## config.mk

```make
export PLATFORM = ihp-sg13g2
export DESIGN_NAME = pic_int_sequencer
export DESIGN_NICKNAME = d
export VERILOG_FILES = /design/src/rtl/pic_int_sequencer.sv
export SDC_FILE = /design/constraint.sdc
export NUM_CORES = 1
export LEC_CHECK = 0
export ABC_AREA = 1
export ABC_CLOCK_PERIOD_IN_PS = 2900
export BUFFER_PORTS_ARGS = -buffer_cell sg13g2_buf_4
export CORE_MARGIN = 20
export CORE_UTILIZATION = 45
export CTS_CLUSTER_DIAMETER = 200
export DETAILED_ROUTE_END_ITERATION = 10
export PLACE_DENSITY_LB_ADDON = 0.12
export SETUP_SLACK_MARGIN = 0.3
export SYNTH_ARGS = -nofsm -noshare
export SYNTH_HDL_FRONTEND = slang
export SYNTH_SLANG_ARGS = --single-unit
```

## constraint.sdc

```tcl
create_clock -name clk -period 2.9 [get_ports clk]
set_clock_uncertainty 0.2 [all_clocks]
set_input_delay 0.145 -clock clk [delete_from_list [all_inputs] [get_ports clk]]
set_output_delay 0.145 -clock clk [all_outputs]
set_load 0.02 [all_outputs]
```

## src/rtl/pic_int_sequencer.sv

```systemverilog
// 8259A-style priority resolver and 8086 INTA sequencer: latches IR requests,
// arbitrates against IMR/ISR with rotating priority and drives the vector byte.
module pic_int_sequencer #(
  parameter logic [2:0] SPURIOUS_IR = 3'd7
) (
  input  logic       clk,
  input  logic       rst_n,
  input  logic       icw1_init,
  input  logic       ltim,
  input  logic       aeoi,
  input  logic [4:0] vec_base,
  input  logic [7:0] imr,
  input  logic [7:0] ir,
  input  logic       inta_n,
  input  logic       ocw2_valid,
  input  logic [2:0] ocw2_cmd,
  input  logic [2:0] ocw2_level,
  output logic       int_req,
  output logic [7:0] irr,
  output logic [7:0] isr,
  output logic [7:0] vec_out,
  output logic       vec_oe
);

  typedef enum logic [1:0] {
    S_IDLE,
    S_REQ,
    S_ACK1,
    S_ACK2
  } state_e;

  state_e     state_q, state_d;
  logic [7:0] ir_q;
  logic       inta_q;
  logic [7:0] irr_q, irr_d;
  logic [7:0] isr_q, isr_d;
  logic [2:0] lp_q, lp_d;
  logic       rot_q, rot_d;
  logic       int_q, int_d;
  logic [7:0] vec_q, vec_d;
  logic       oe_q, oe_d;
  logic [2:0] ack_lvl_q, ack_lvl_d;
  logic       ack_vld_q, ack_vld_d;

  logic       fall;
  logic       cand_vld, isr_vld, int_next;
  logic [2:0] cand_lvl, isr_top, cand_rank, isr_rank;
  logic [7:0] isr_set, isr_clr, irr_clr, irr_new;

  // Scan lp+1, lp+2, ... mod 8; returns {found, level} of the first set bit.
  function automatic logic [3:0] pri_pick(input logic [7:0] v, input logic [2:0] lp);
    logic       found;
    logic [2:0] lvl;
    logic [2:0] idx;
    found = 1'b0;
    lvl   = '0;
    for (int unsigned k = 0; k < 8; k++) begin
      idx = lp + 3'(k + 1);
      if (!found && v[idx]) begin
        found = 1'b1;
        lvl   = idx;
      end
    end
    return {found, lvl};
  endfunction

  assign fall = ~inta_n & inta_q;

  always_comb begin
    {cand_vld, cand_lvl} = pri_pick(irr_q & ~imr, lp_q);
    {isr_vld, isr_top}   = pri_pick(isr_q, lp_q);
    cand_rank = cand_lvl - lp_q - 3'd1;
    isr_rank  = isr_top - lp_q - 3'd1;
    int_next  = cand_vld & (~isr_vld | (cand_rank < isr_rank));
  end

  always_comb begin
    state_d   = state_q;
    int_d     = 1'b0;
    vec_d     = vec_q;
    oe_d      = oe_q;
    ack_lvl_d = ack_lvl_q;
    ack_vld_d = ack_vld_q;
    lp_d      = lp_q;
    rot_d     = rot_q;
    isr_set   = '0;
    isr_clr   = '0;
    irr_clr   = '0;

    unique case (state_q)
      S_IDLE, S_REQ: begin
        if (fall) begin
          state_d   = S_ACK1;
          ack_vld_d = cand_vld;
          ack_lvl_d = cand_vld ? cand_lvl : SPURIOUS_IR;
          if (cand_vld) begin
            isr_set[cand_lvl] = 1'b1;
            irr_clr[cand_lvl] = 1'b1;
          end
        end else begin
          int_d   = int_next;
          state_d = int_q ? S_REQ : S_IDLE;
        end
      end
      S_ACK1: begin
        if (fall) begin
          state_d = S_ACK2;
          vec_d   = {vec_base, ack_lvl_q};
          oe_d    = 1'b1;
        end
      end
      S_ACK2: begin
        oe_d = ~inta_n;
        if (inta_n) begin
          state_d = S_IDLE;
          if (aeoi && ack_vld_q) begin
            isr_clr[ack_lvl_q] = 1'b1;
            if (rot_q) lp_d = ack_lvl_q;
          end
        end
      end
      default: state_d = S_IDLE;
    endcase

    if (ocw2_valid) begin
      unique case (ocw2_cmd)
        3'b001: if (isr_vld) isr_clr[isr_top] = 1'b1;
        3'b011: isr_clr[ocw2_level] = 1'b1;
        3'b101: begin
          if (isr_vld) begin
            isr_clr[isr_top] = 1'b1;
            lp_d             = isr_top;
          end
        end
        3'b111: begin
          isr_clr[ocw2_level] = 1'b1;
          lp_d                = ocw2_level;
        end
        3'b110: lp_d  = ocw2_level;
        3'b100: rot_d = 1'b1;
        3'b000: rot_d = 1'b0;
        default: ;
      endcase
    end

    // Set after clear so an acknowledge wins over a same-cycle EOI on that bit.
    isr_d   = (isr_q & ~isr_clr) | isr_set;
    irr_new = ltim ? ir : (ir & (irr_q | ~ir_q));
    irr_d   = irr_new & ~irr_clr;
  end

  // Plain history flop: always holds the previous ir, so reset/ICW1 see it loaded.
  always_ff @(posedge clk) begin
    ir_q <= ir;
  end

  always_ff @(posedge clk or negedge rst_n) begin
    if (!rst_n) begin
      state_q   <= S_IDLE;
      inta_q    <= 1'b1;
      irr_q     <= '0;
      isr_q     <= '0;
      lp_q      <= 3'd7;
      rot_q     <= 1'b0;
      int_q     <= 1'b0;
      vec_q     <= '0;
      oe_q      <= 1'b0;
      ack_lvl_q <= '0;
      ack_vld_q <= 1'b0;
    end else if (icw1_init) begin
      state_q   <= S_IDLE;
      inta_q    <= inta_n;
      irr_q     <= '0;
      isr_q     <= '0;
      lp_q      <= 3'd7;
      rot_q     <= 1'b0;
      int_q     <= 1'b0;
      vec_q     <= '0;
      oe_q      <= 1'b0;
      ack_lvl_q <= '0;
      ack_vld_q <= 1'b0;
    end else begin
      state_q   <= state_d;
      inta_q    <= inta_n;
      irr_q     <= irr_d;
      isr_q     <= isr_d;
      lp_q      <= lp_d;
      rot_q     <= rot_d;
      int_q     <= int_d;
      vec_q     <= vec_d;
      oe_q      <= oe_d;
      ack_lvl_q <= ack_lvl_d;
      ack_vld_q <= ack_vld_d;
    end
  end

  assign int_req = int_q;
  assign irr     = irr_q;
  assign isr     = isr_q;
  assign vec_out = vec_q;
  assign vec_oe  = oe_q;

endmodule
```

## Word-level counts from Yosys, hierarchy flattened

Index checks and enable logic that the tools add are counted.

- Bits in registers: 45
- Logic and storage cells: 235
- Input bits: 34
- RAM bits: 0
- Memories kept: 0
- ROM bits: 0
- Latch bits: 0
- Output and inout bits: 26

- $mul: 0
- Multiplexer cells: 117
- Equality and inequality tests: 11
- Div/mod/pow operators: 0
- Bitwise gates (word level): 17
- Shifts and indexed selects: 0
- Order comparisons: 17
- Add/subtract/negate cells: 11
- Reduce and logical (&&, ||, !) cells: 50

Operators with widths:

| operator | count |
|---|---|
| $mux 8 | 14 |
| $mux 3 | 27 |
| $bmux 1 s3 | 16 |
| $lt 3x4->1 const B | 12 |
| $mux 1 | 47 |
| $and 8x8->8 | 4 |
| $not 8->8 | 4 |
| $or 8x8->8 | 4 |
| $logic_and 1x1->1 | 19 |
| $pmux 8 s2 | 1 |
| $logic_not 1->1 | 14 |
| $add 3x3->3 const B | 4 |
| $demux 1 s3 | 4 |
| $eq 3x3->1 const B | 4 |
| $ge 3x1->1 const B | 4 |
| $reduce_and 2->1 | 5 |
| $mux 2 | 4 |
| $reduce_bool 2->1 | 4 |
| $reduce_or 2->1 | 4 |
| $add 3x2->3 const B | 2 |
| $ne 3x3->1 const B | 2 |
| $pmux 2 s3 | 1 |
| $pmux 3 s2 | 1 |
| $reduce_bool 3->1 | 2 |
| 14 further kinds | 20 |

## Logic depth before layout (Yosys ltp)

Gate-level depths: netlist of run 1.

- Depth after elaboration: 37
- Depth in mapped cells: 24
- Mapped depth without buffers: 22

## Worst setup path after synthesis of run 1

No wires, ideal clock.

- Path type: register to register
- Start: reg lp_q[0]
- End: reg int_q, in the netlist int_req
- Required time: 2.575 ns
- Setup slack: 0.734 ns
- Library setup time: 0.125 ns
- Stages on the path, launching flop included: 23
- Arrival time: 1.841 ns
- Period minus slack after synthesis: 2.166 ns
- Path through: dfrbpq_1 > buf_16 > xnor2_1 > buf_8 > inv_8 > buf_16 > nand2_1 > nand2_2 > o21ai_1 > nand3_1 > nor3_2 > nand3_1 > nand2_1 > nand2_2 > nand3_1 > nand2_1 > nand2_1 > nand2_1 > nand2_1 > nand2_1 > nor2_1 > nand2_1 > a21oi_1

- Word-level cells in the longest chain between the ends: 33
- Elaborated cells between the ends (all ways): 110
- Those cells by class: add/sub: 11; order compare: 1; mux: 67; bitwise: 3; reduce/logical: 28

RTL lines:

| item | line | source |
|---|---|---|
| start: declaration | 37 | `logic [2:0] lp_q, lp_d;` |
| start signal: assignment | 187 | `lp_q <= lp_d;` |
| $add 3x1->3 | 58 | `idx = lp + 3'(k + 1);` |
| $bmux 1 s3 | 59 | `if (!found && v[idx]) begin` |
| $mux 1 (implied by the code) | 59 |  |
| $mux 1 | 59 |  |
| $logic_not 1->1 | 59 |  |
| $logic_and 1x1->1 | 59 |  |
| $mux 1 | 59 |  |
| $logic_not 1->1 | 59 |  |
| [17 not listed] | - |  |
| $sub 3x3->3, on equally long branches | 72, 73 |  |
| $sub 3x1->3, on equally long branches | 72, 73 |  |
| $lt 3x3->1 | 74 | `int_next = cand_vld & (~isr_vld \| (cand_rank < isr_rank));` |
| $or 1x1->1 | 74 |  |
| $and 1x1->1 (*) | 74 |  |
| $mux 1 (*) | 92 | `if (fall) begin` |
| $mux 1 (*) | 90 | `unique case (state_q)` |
| $mux 1 (*) | 170 | `end else if (icw1_init) begin` |
| end signal: assignment | 189 | `int_q <= int_d;` |
| end: declaration | 39 | `logic int_q, int_d;` |

Every way passes the cells marked *; elsewhere a longest branch is shown, timed or not. The select of a mux whose other input is x is not followed.
A chain may end at the register's enable or synchronous reset.

## Worst setup path after layout of run 1

- Start: reg lp_q[0]
- End: reg isr_q[5], in the netlist isr[5]

- Word-level cells in the longest chain between the ends: 37
- Elaborated cells between the ends (all ways): 120
- Those cells by class: add/sub: 7; order compare: 4; mux: 75; bitwise: 4; reduce/logical: 30

RTL lines:

| item | line | source |
|---|---|---|
| $add 3x1->3 | 58 |  |
| $bmux 1 s3 | 59 |  |
| $mux 1 (implied by the code) | 59 |  |
| $mux 1 | 59 |  |
| $logic_not 1->1 | 59 |  |
| $logic_and 1x1->1 | 59 |  |
| $mux 1 | 59 |  |
| $logic_not 1->1 | 59 |  |
| [21 not listed] | - |  |
| $or 8x8->8 (no source line) | - |  |
| $mux 8 | 127, 130 |  |
| $pmux 8 s2 | 126 | `unique case (ocw2_cmd)` |
| $mux 8 | 125 | `if (ocw2_valid) begin` |
| $not 8->8 | 147 | `isr_d = (isr_q & ~isr_clr) \| isr_set;` |
| $and 8x8->8 | 147 |  |
| $or 8x8->8 (*) | 147 |  |
| $mux 8 (*) | 170 |  |
| end signal: assignment | 186 | `isr_q <= isr_d;` |
| end: declaration | 36 | `logic [7:0] isr_q, isr_d;` |

Marked as above.

==> out/metrics.csv, run 1 <==
stage;metric;value;unit
status;run status;finished clean;
critical_path;setup slack of the worst register-to-register path;460;ps
clock_tree;number of clock buffers inserted by TritonCTS;9;
finish;Final nets;776;
power_and_ir_drop;switching power as a share of total power;32.9;%
power_and_ir_drop;Clk network pwr share;13.3;%
critical_path;CP Capture Type;flop;
sta;Max transition margin;85.4;%
clock_tree;clock network latency to the later pin of the worst-skew pair;230;ps
sta;final worst path period need;2440;ps
critical_path;Crit Path Max Fanout;7;
critical_path;Critical Path RT;2800;ps
logic_synthesis;synthesized cell area;6930;µm²
clock_tree;buffer depth of the longest clock path;2;
critical_path;Critical Path AT;2340;ps
worst_hold_path;worst min-delay path class;input pin to flop;
floorplan;number of top-level pins;60;
detailed_routing;DRC violation count after routing;0;
finish;count of antenna diodes in the layout;0;
power_and_ir_drop;switching power total;0.633;mW
power_and_ir_drop;Internal Dissipation;1.29;mW
detailed_routing;DRC violation total after the first TritonRoute iteration;262;
job;count of maximum capacitance violations;0;
detailed_routing;detail-routed net length per standard cell;22.5;µm
global_route;GRT overflow;0;
power_and_ir_drop;Power Density;226;nW/µm²
clock_tree;CTS H-tree depth;3;
detailed_routing;final wirelength;16.7;mm
finish;number of inserted filler cells in the final layout;896;
sta;Max Clk Rate;409;MHz
floorplan;tap cell count;0;
clock_tree;clock tree root buffer cell;sg13g2_buf_4;
logic_synthesis;sequential fraction of the synthesis area;31.8;%
logic_synthesis;most repeated cell in the gate-level netlist after synthesis;sg13g2_nand2_1;
logic_synthesis;Cells after Synth;611;
logic_synthesis;ranking of synthesized cells by area;sg13g2_dfrbpq_1 (32%), sg13g2_nand2_1 (17%), sg13g2_nand3_1 (10%);
finish;fin area;8520;µm²
finish;Layout area overhead;22.9;%
sta;Max Transition Viols Final;0;
detailed_routing;drt pass-1 iters;4;
floorplan;Die Width;164;µm
power_and_ir_drop;leakage power;444;nW
global_route;vias in the first global route;4179;
logic_synthesis;Cell variety after synth;31;
critical_path;critical path class;flop to flop;
clock_tree;CTS tree;built;
placement;instance area at placement;7700;µm²
sta;slew at the pin closest to its max-slew limit;365;ps
floorplan;die area;26900;µm²
sta;share of the clock period used by the worst path after layout;84.2;%
clock_tree;TritonCTS sink count;45;
sta;worst hold margin;35.7;ps
global_route;first-pass GRT wire length;25.9;mm
logic_synthesis;most instantiated cells after synthesis;sg13g2_nand2_1 (164), sg13g2_inv_1 (77), sg13g2_nand3_1 (76);
logic_synthesis;cell taking the most area after synthesis;sg13g2_dfrbpq_1;
sta;final setup fails;0;
logic_synthesis;number of storage elements in the synthesis netlist;45;
clock_tree;clock-pin slew on the worst setup and hold paths;50;ps
detailed_routing;via density per instance;5.86;
power_and_ir_drop;maximum resistive drop on vdd;7.17;mV
floorplan;Core Area;15000;µm²
power_and_ir_drop;share of power burned in registers;47.6;%
global_route;maximum number of pins on one net before global-route repair;9;
logic_synthesis;count of warnings emitted by yosys;1;
sta;total count of hold-check failures in the final report;0;
sta;RSZ-0062 raised after global routing;true;
finish;fraction of layout cells with a size suffix above 1;16.6;%
detailed_routing;DR vias;4352;
global_route;global-route usage over all layers;8.36;%
floorplan;total number of placement rows;32;
placement;port buffer count;59;
global_route;initial antenna violation count;0;
logic_synthesis;average instance area after synthesis;11.3;µm²
placement;routability congestion estimate;0.515;
floorplan;starting density of the core;46.2;%
detailed_routing;residual antenna-violating net count after detailed routing;0;
placement;DP Wirelength;13.5;mm
floorplan;overall die height;164;µm
logic_synthesis;Most used DFF post-synth;sg13g2_dfrbpq_1;
critical_path;Startpoint Class;flop;
logic_synthesis;portion of synthesized cell area occupied by the leading cell type;31.8;%
power_and_ir_drop;part of the total power dissipated in combinational logic;39.1;%
sta;final-layout setup total negative slack;0;ps
sta;number of max-fanout violations in the final report;0;
critical path: stages, from the launching register on:
cell and delay (ps):
sg13g2_dfrbpq_2 210, sg13g2_buf_8 90, sg13g2_nor2_1 80, sg13g2_xnor2_1 170, sg13g2_inv_2 90, sg13g2_nand3_1 90
sg13g2_nand2_2 80, sg13g2_nor2_2 90, sg13g2_nand3_1 170, sg13g2_nor3_2 180, sg13g2_inv_1 90, sg13g2_nor2_1 70
sg13g2_nor4_1 60, sg13g2_nand3_1 70, sg13g2_buf_4 110, sg13g2_inv_2 40, sg13g2_nor2_1 150, sg13g2_inv_1 80
sg13g2_nor2_1 70, sg13g2_a21oi_1 50, sg13g2_nor2_1 60
path summary, 6_finish.rpt:
path,start,cells past startpoint,endpoint
worst max-delay path,lp_q[0],20,isr[5]
worst min-delay path,ocw2_cmd[1],4,lp_q[0]
worst max register to register,lp_q[0],20,isr[5]
worst min register to register,ir_q[2],1,irr[2]
max in group asynchronous,rst_n,4,vec_out[1]
min in group asynchronous,rst_n,2,ack_vld_q
layout make-up:
cell class | instances | area [µm²] | area share, %
Multi-Input combinational cell | 459 | 3950 | 46.4
Tie cell | 8 | 58.1 | 0.682
Clock buffer | 9 | 131 | 1.53
Inverter | 86 | 504 | 5.92
Sequential cell | 45 | 2210 | 25.9
Clock inverter | 3 | 16.3 | 0.192
Timing Repair Buffer | 133 | 1640 | 19.3
per-layer routing:
layer   wire length, µm  share of wire (%)  GRT usage, %
Metal2             8990                 54          21.7
Metal3             7060                 42          12.7
Metal4              661                4.0        0.0684
Metal5                0                  0             0
cell usage in the layout, fill, tap and decap left out, drive strengths merged:
cell,instances
nor2b,4
nor2,76
a22oi,2
a21o,2
nand3,76
nand2b,15
buf,123
tiehi,8
nor4,9
nand3b,2
o21ai,41
a221oi,10
a21oi,34
dlygate4sd3,19
nand4,6
and2,1
inv,89
nand2,169
xnor2,4
nor3,8
dfrbpq,45
registers in the layout, indices dropped and copies added, names as in the netlist, 2 cells and up:
name / flops
isr: 8
state_q: 2
ack_lvl_q: 3
irr: 8
lp_q: 3
vec_out: 8
ir_q: 8
repair_timing:
item,4_1_cts,5_1_grt
pin swaps,2,24
setup endpoints to repair,9,21
resized for setup,6,30
hold buffers,19,0
setup buffers,2,29
gates cloned,0,0
endpoints found under the hold margin,35,0
kinds of logic after synthesis:
logic type,after synthesis,synth area share (%)
other cells,1,0.105
xor+xnor,4,0.838
compound gates,89,12.8
buf+inv,106,11.7
simple gates,366,42.7
flops,45,31.8
per-stage QoR:
step           util (%)  instances  power (mW)  setup slack, ps
6_report           56.9        743        1.92              457
3_3_place_gp       51.4        681        1.56              262
4_1_cts            54.6        714        1.85              312
3_5_place_dp       51.4        681        1.57              208
5_1_grt            56.9        743        2.04              271
2_1_floorplan         -        618        1.39              734
power groups by stage:
stage                     clock network (mW)  registers, mW  logic [mW]
after floorplan                            0          0.924       0.471
after global placement                     0          0.924       0.637
after detailed placement                   0          0.924       0.650
after CTS                              0.259          0.914       0.674
after global routing                   0.288          0.918       0.831
final                                  0.256          0.916       0.753
(Power assumes the default switching activity.)
==> inputs of run 2 (changes only) <==
- ABC_CLOCK_PERIOD_IN_PS: 2900 -> 2600
- clock period: 2.9 -> 2.6 ns (I/O delays scaled with it)
==> out/metrics.csv, run 2 (synthesized netlist as in run 1, its figures left out) <==
stage;metric;value;unit;change
status;run status;finished clean;;
clock_tree;clock tree root buffer cell;sg13g2_buf_4;;
global_route;global-route usage over all layers;8.77;%;+0.41 points
job;count of maximum capacitance violations;0;;unchanged
clock_tree;TritonCTS sink count;45;;unchanged
clock_tree;buffer depth of the longest clock path;2;;unchanged
power_and_ir_drop;maximum resistive drop on vdd;5.72;mV;-20%
floorplan;tap cell count;0;;unchanged
sta;Max Transition Viols Final;0;;unchanged
finish;Final nets;810;;+4.4%
global_route;first-pass GRT wire length;27.1;mm;+4.5%
detailed_routing;DRC violation total after the first TritonRoute iteration;257;;-1.9%
detailed_routing;DR vias;4627;;+6.3%
critical_path;Critical Path RT;2510;ps;-290 ps
power_and_ir_drop;Clk network pwr share;12.6;%;-0.7 points
sta;share of the clock period used by the worst path after layout;91.3;%;+7.1 points
power_and_ir_drop;part of the total power dissipated in combinational logic;42.4;%;+3.3 points
detailed_routing;drt pass-1 iters;4;;unchanged
placement;port buffer count;59;;unchanged
detailed_routing;final wirelength;17.7;mm;+6.0%
finish;Layout area overhead;31.1;%;
clock_tree;CTS tree;built;;
sta;final-layout setup total negative slack;0;ps;unchanged
detailed_routing;residual antenna-violating net count after detailed routing;0;;unchanged
placement;DP Wirelength;13.5;mm;+0.35%
global_route;GRT overflow;0;;unchanged
sta;number of max-fanout violations in the final report;0;;unchanged
floorplan;Die Width;164;µm;unchanged
detailed_routing;via density per instance;5.95;;+1.7%
critical_path;setup slack of the worst register-to-register path;230;ps;-230 ps
placement;routability congestion estimate;0.515;;about the same
global_route;vias in the first global route;4419;;+5.7%
power_and_ir_drop;share of power burned in registers;45.0;%;-2.6 points
power_and_ir_drop;leakage power;415;nW;-6.6%
power_and_ir_drop;switching power total;0.763;mW;+21%
detailed_routing;detail-routed net length per standard cell;22.8;µm;+1.4%
finish;fin area;9080;µm²;+6.6%
floorplan;Core Area;15000;µm²;unchanged
critical_path;Startpoint Class;flop;;
critical_path;critical path launch point;lp_q[0];;
sta;Max Clk Rate;421;MHz;+2.9%
worst_hold_path;worst min-delay path class;input pin to flop;;
sta;slew at the pin closest to its max-slew limit;462;ps;+96.8 ps
detailed_routing;DRC violation count after routing;0;;unchanged
floorplan;die area;26900;µm²;unchanged
floorplan;starting density of the core;46.2;%;unchanged
critical_path;CP endpoint;isr[0];;
sta;final worst path period need;2370;ps;-67.8 ps
floorplan;number of top-level pins;60;;unchanged
clock_tree;clock network latency to the later pin of the worst-skew pair;230;ps;about the same
floorplan;overall die height;164;µm;unchanged
critical_path;critical path class;flop to flop;;
global_route;initial antenna violation count;0;;unchanged
sta;Max transition margin;81.6;%;-3.9 points
finish;count of antenna diodes in the layout;0;;unchanged
clock_tree;number of clock buffers inserted by TritonCTS;9;;unchanged
floorplan;total number of placement rows;32;;unchanged
global_route;maximum number of pins on one net before global-route repair;9;;unchanged
critical_path;Critical Path AT;2280;ps;-60 ps
power_and_ir_drop;Internal Dissipation;1.50;mW;+17%
critical_path;CP Capture Type;flop;;
power_and_ir_drop;switching power as a share of total power;33.7;%;+0.76 points
critical_path;worst reg2reg endpoint;isr[0];;
finish;fraction of layout cells with a size suffix above 1;24.5;%;+7.9 points
sta;final setup fails;0;;unchanged
finish;commonest non-fill, non-tap cells in the layout;sg13g2_nand2_1 (125), sg13g2_inv_1 (77), sg13g2_nand3_1 (76);;
placement;instance area at placement;7770;µm²;+0.90%
critical_path;Crit Path Max Fanout;8;;+1
finish;most common cell after layout, fill and taps aside;sg13g2_nand2_1;;
critical_path;reg-to-reg startpoint;lp_q[0];;
sta;RSZ-0062 raised after global routing;true;;
sta;worst hold margin;29.4;ps;-6.28 ps
clock_tree;clock-pin slew on the worst setup and hold paths;50;ps;about the same
power_and_ir_drop;Power Density;250;nW/µm²;+10%
sta;total count of hold-check failures in the final report;0;;unchanged
critical_path;Worst Reg2Reg Path Length in Cells;20;;unchanged
clock_tree;CTS H-tree depth;3;;unchanged
power_and_ir_drop;total power;2.27;mW;+18%
==> run 2: worst min path at each step <==
stage	start	end	slack [ps]	depth (start not counted)
floorplan	ir[0]	ir_q[0]	-40	0
global placement	ir[4]	ir_q[4]	30	1
detailed placement	ir[5]	ir_q[5]	30	1
CTS	ocw2_cmd[1]	lp_q[2]	30	4
global route	ocw2_cmd[1]	rot_q	30	4
finish	ocw2_cmd[1]	lp_q[2]	30	4
==> run 2: timing repair <==
| item | CTS | global route |
|---|---|---|
| pin swaps | 27 | 43 |
| setup buffers | 34 | 23 |
| hold endpoints to repair | 33 | 0 |
| hold buffers | 19 | 0 |
| endpoints found under the setup margin | 22 | 23 |
| resized for setup | 42 | 55 |
==> run 2: power groups by stage <==
stage	combinational, mW	sequential (mW)	clock [mW]
4_1_cts	0.842	1.02	0.292
5_1_grt	1.06	1.02	0.320
3_3_place_gp	0.719	1.03	0
2_1_floorplan	0.525	1.03	0
6_report	0.962	1.02	0.286
3_5_place_dp	0.731	1.03	0
==> run 2: area by class of cell <==
cell class                 instances  area [µm²]
clock inverter                     3        16.3
multi-input combinational        459        4190
clock buffer                       9         131
fill                             871        5900
tie                                8        58.1
timing repair buffer             167        1970
sequential                        45        2210
inverter                          86         515
==> run 2: per-layer routing <==
layer   global-route usage, %  wire length, µm  vias up
Metal2                   22.4             9240     2096
Metal1                      -                -     2337
Metal5                      0               56        -
Metal4                  0.427             1130        7
Metal3                   13.4             7290      187
==> run 2: through the flow <==
stage | worst slack [ps] | instances | utilization (%)
floorplan | 434 | 618 | -
global placement | 72.1 | 689 | 51.9
detailed placement | -20.2 | 689 | 51.9
CTS | 296 | 754 | 57.8
global route | 22.4 | 777 | 60.6
finish | 225 | 777 | 60.6
==> run 2: worst max-delay path, cell delays in order, from the launching register on <==
cell             delay (ps)
sg13g2_dfrbpq_2         250
sg13g2_buf_2            150
sg13g2_nand3_1          140
sg13g2_nand3_1          110
sg13g2_nand3_1          140
sg13g2_nand2_2           60
sg13g2_nor2_2            40
sg13g2_nand3_1           50
sg13g2_buf_4            100
sg13g2_buf_1             70
sg13g2_buf_2             70
sg13g2_inv_1             40
sg13g2_a21oi_2           70
sg13g2_nand3b_1         120
sg13g2_nand2_2           70
sg13g2_nand2_1          100
sg13g2_nor2_1           120
sg13g2_inv_2             90
sg13g2_nor2b_2           90
sg13g2_nand2_1           90
sg13g2_a21oi_2           80
==> inputs of run 3 (changes only) <==
- PLACE_DENSITY: default -> 0.7
- PLACE_DENSITY_LB_ADDON: 0.12 -> default
==> out/metrics.csv, run 3 (synthesized netlist as in run 1, its figures left out) <==
stage;metric;value;unit;change
power_and_ir_drop;Internal Dissipation;1.53;mW;+1.7%
power_and_ir_drop;share of power burned in registers;44.3;%;-0.7 points
floorplan;overall die height;164;µm;unchanged
global_route;first-pass GRT wire length;26.4;mm;-2.2%
floorplan;total number of placement rows;32;;unchanged
clock_tree;CTS tree;built;;
power_and_ir_drop;maximum resistive drop on vdd;6.61;mV;+16%
floorplan;Die Width;164;µm;unchanged
clock_tree;clock-pin slew on the worst setup and hold paths;50;ps;about the same
clock_tree;buffer depth of the longest clock path;2;;unchanged
clock_tree;number of clock buffers inserted by TritonCTS;9;;unchanged
global_route;GRT overflow;0;;unchanged
finish;storage element area;2210;µm²;about the same
sta;final setup fails;0;;unchanged
sta;crit path setup slack, layout;209;ps;-16.4 ps
global_route;Metal3 global-route usage;12.2;%;-1.2 points
power_and_ir_drop;Clk network pwr share;12.4;%;-0.2 points
critical_path;critical path class;flop to flop;;
worst_hold_path;worst min-delay path class;input pin to flop;;
finish;Layout area overhead;31.7;%;
floorplan;number of top-level pins;60;;unchanged
finish;commonest non-fill, non-tap cells in the layout;sg13g2_nand2_1 (127), sg13g2_nand3_1 (76), sg13g2_inv_1 (75), sg13g2_buf_1 (75), sg13g2_buf_4 (72);;
placement;DP Wirelength;13.1;mm;-3.6%
power_and_ir_drop;switching power as a share of total power;33.5;%;-0.13 points
power_and_ir_drop;part of the total power dissipated in combinational logic;43.4;%;+1.0 points
clock_tree;CTS H-tree depth;3;;unchanged
clock_tree;clock tree root buffer cell;sg13g2_buf_4;;
placement;port buffer count;59;;unchanged
sta;final worst path period need;2390;ps;+16.4 ps
global_route;vias in the first global route;4293;;-2.9%
power_and_ir_drop;total power;2.30;mW;+1.5%
global_route;busiest layer in global routing;Metal2;;
critical_path;Critical Path AT;2300;ps;+20 ps
sta;number of max-fanout violations in the final report;0;;unchanged
detailed_routing;drt pass-1 iters;5;;+1
detailed_routing;DRC violation count after routing;0;;unchanged
finish;Final nets;816;;+0.74%
global_route;Metal4 routing resource usage after global routing;0.103;%;-0.32 points
finish;fraction of layout cells with a size suffix above 1;23.6;%;-0.83 points
placement;routability congestion estimate;0.525;;+2.0%
global_route;maximum number of pins on one net before global-route repair;9;;unchanged
sta;final-layout setup total negative slack;0;ps;unchanged
critical_path;Critical Path RT;2510;ps;about the same
global_route;initial antenna violation count;0;;unchanged
finish;multi-input gate area in the final layout;4180;µm²;-0.22%
floorplan;die area;26900;µm²;unchanged
global_route;global-route usage over all layers;8.56;%;-0.21 points
sta;Max Clk Rate;418;MHz;-0.68%
clock_tree;TritonCTS sink count;45;;unchanged
detailed_routing;DRC violation total after the first TritonRoute iteration;376;;+46%
floorplan;Core Area;15000;µm²;unchanged
power_and_ir_drop;leakage power;419;nW;+0.97%
job;count of maximum capacitance violations;0;;unchanged
sta;total count of hold-check failures in the final report;0;;unchanged
finish;Post-Route Utilization;60.9;%;+0.28 points
power_and_ir_drop;switching power total;0.772;mW;+1.1%
finish;most common cell after layout, fill and taps aside;sg13g2_nand2_1;;
sta;slew at the pin closest to its max-slew limit;368;ps;-94.1 ps
sta;RSZ-0062 raised after global routing;true;;
power_and_ir_drop;Power Density;252;nW/µm²;+1.1%
global_route;Metal2 capacity usage during global routing;23.3;%;+0.89 points
floorplan;starting density of the core;46.2;%;unchanged
finish;count of antenna diodes in the layout;0;;unchanged
critical_path;CP Capture Type;flop;;
critical_path;Crit Path Max Fanout;8;;unchanged
detailed_routing;detail-routed net length per standard cell;22.1;µm;-3.2%
detailed_routing;final wirelength;17.3;mm;-2.5%
detailed_routing;residual antenna-violating net count after detailed routing;0;;unchanged
sta;Max transition margin;85.3;%;+3.8 points
floorplan;tap cell count;0;;unchanged
critical_path;Startpoint Class;flop;;
status;run status;finished clean;;
clock_tree;clock network latency to the later pin of the worst-skew pair;230;ps;about the same
placement;setup slack at placement;46.8;ps;+67.0 ps
sta;Max Transition Viols Final;0;;unchanged
finish;number of inserted filler cells in the final layout;842;;-3.3%
sta;share of the clock period used by the worst path after layout;92.0;%;+0.63 points
detailed_routing;via density per instance;5.99;;+0.58%
detailed_routing;DR vias;4690;;+1.4%
-- run 3: power groups by stage --
stage,clock network (mW),logic (mW),registers [mW]
3_3_place_gp,0,0.704,1.03
3_5_place_dp,0,0.719,1.03
6_report,0.285,0.999,1.02
4_1_cts,0.292,0.836,1.02
2_1_floorplan,0,0.525,1.03
5_1_grt,0.315,1.09,1.02
-- run 3: worst paths after layout --
path	depth (start not counted)	start	slack, ps	endpoint
setup / recovery	22	lp_q[0]	210	isr[3]
hold / removal	4	ocw2_level[1]	30	lp_q[1]
setup reg to reg	22	lp_q[0]	210	isr[3]
hold reg to reg	1	ir_q[0]	70	irr[0]
max in group asynchronous	4	rst_n	1410	irr[5]
min in group asynchronous	2	rst_n	240	rot_q
-- run 3: per-layer routing --
metal   wire length, µm  share of wire [%]
Metal5               32               0.19
Metal4             1190                6.9
Metal3             6790                 39
Metal2             9250                 54
-- run 3: area by class of cell --
class                      count  share of cell area, %
inverter                      86                   5.65
sequential                    45                   24.2
multi-input combinational    459                   45.8
clock inverter                 3                  0.179
timing repair buffer         173                   22.1
tie                            8                  0.636
clock buffer                   9                   1.43
-- run 3: critical path, cell delays in order (launching register included) --
cell,delay (ps)
sg13g2_dfrbpq_2,240
sg13g2_xnor2_1,130
sg13g2_buf_8,110
sg13g2_inv_8,30
sg13g2_nand3_1,100
sg13g2_nand3_1,90
sg13g2_nand2_2,80
sg13g2_nor2_2,90
sg13g2_nand3_1,170
sg13g2_nor3_2,150
sg13g2_buf_1,100
sg13g2_nand2_1,50
sg13g2_nand2_1,60
sg13g2_nand2_2,70
sg13g2_nand3_1,70
sg13g2_inv_1,50
sg13g2_nor2_2,110
sg13g2_inv_4,50
sg13g2_nor2_2,80
sg13g2_inv_2,50
sg13g2_nor2_2,80
sg13g2_a21oi_2,50
sg13g2_nor2_2,40
-- run 3: per-stage QoR --
stage,area [µm²],instances,hold WS [ps]
2_1_floorplan,6980,618,-37.8
3_3_place_gp,7720,684,25.6
3_5_place_dp,7720,684,26.1
4_1_cts,8570,747,17.2
5_1_grt,9120,783,9.46
6_report,9120,783,31.1
-- run 3: what timing repair did --
item | in CTS | in global routing
hold endpoints to repair | 29 | 0
hold buffers | 20 | 0
gates resized for setup | 34 | 64
endpoints found under the setup margin | 22 | 22
pin swaps | 20 | 45
setup buffers | 31 | 36
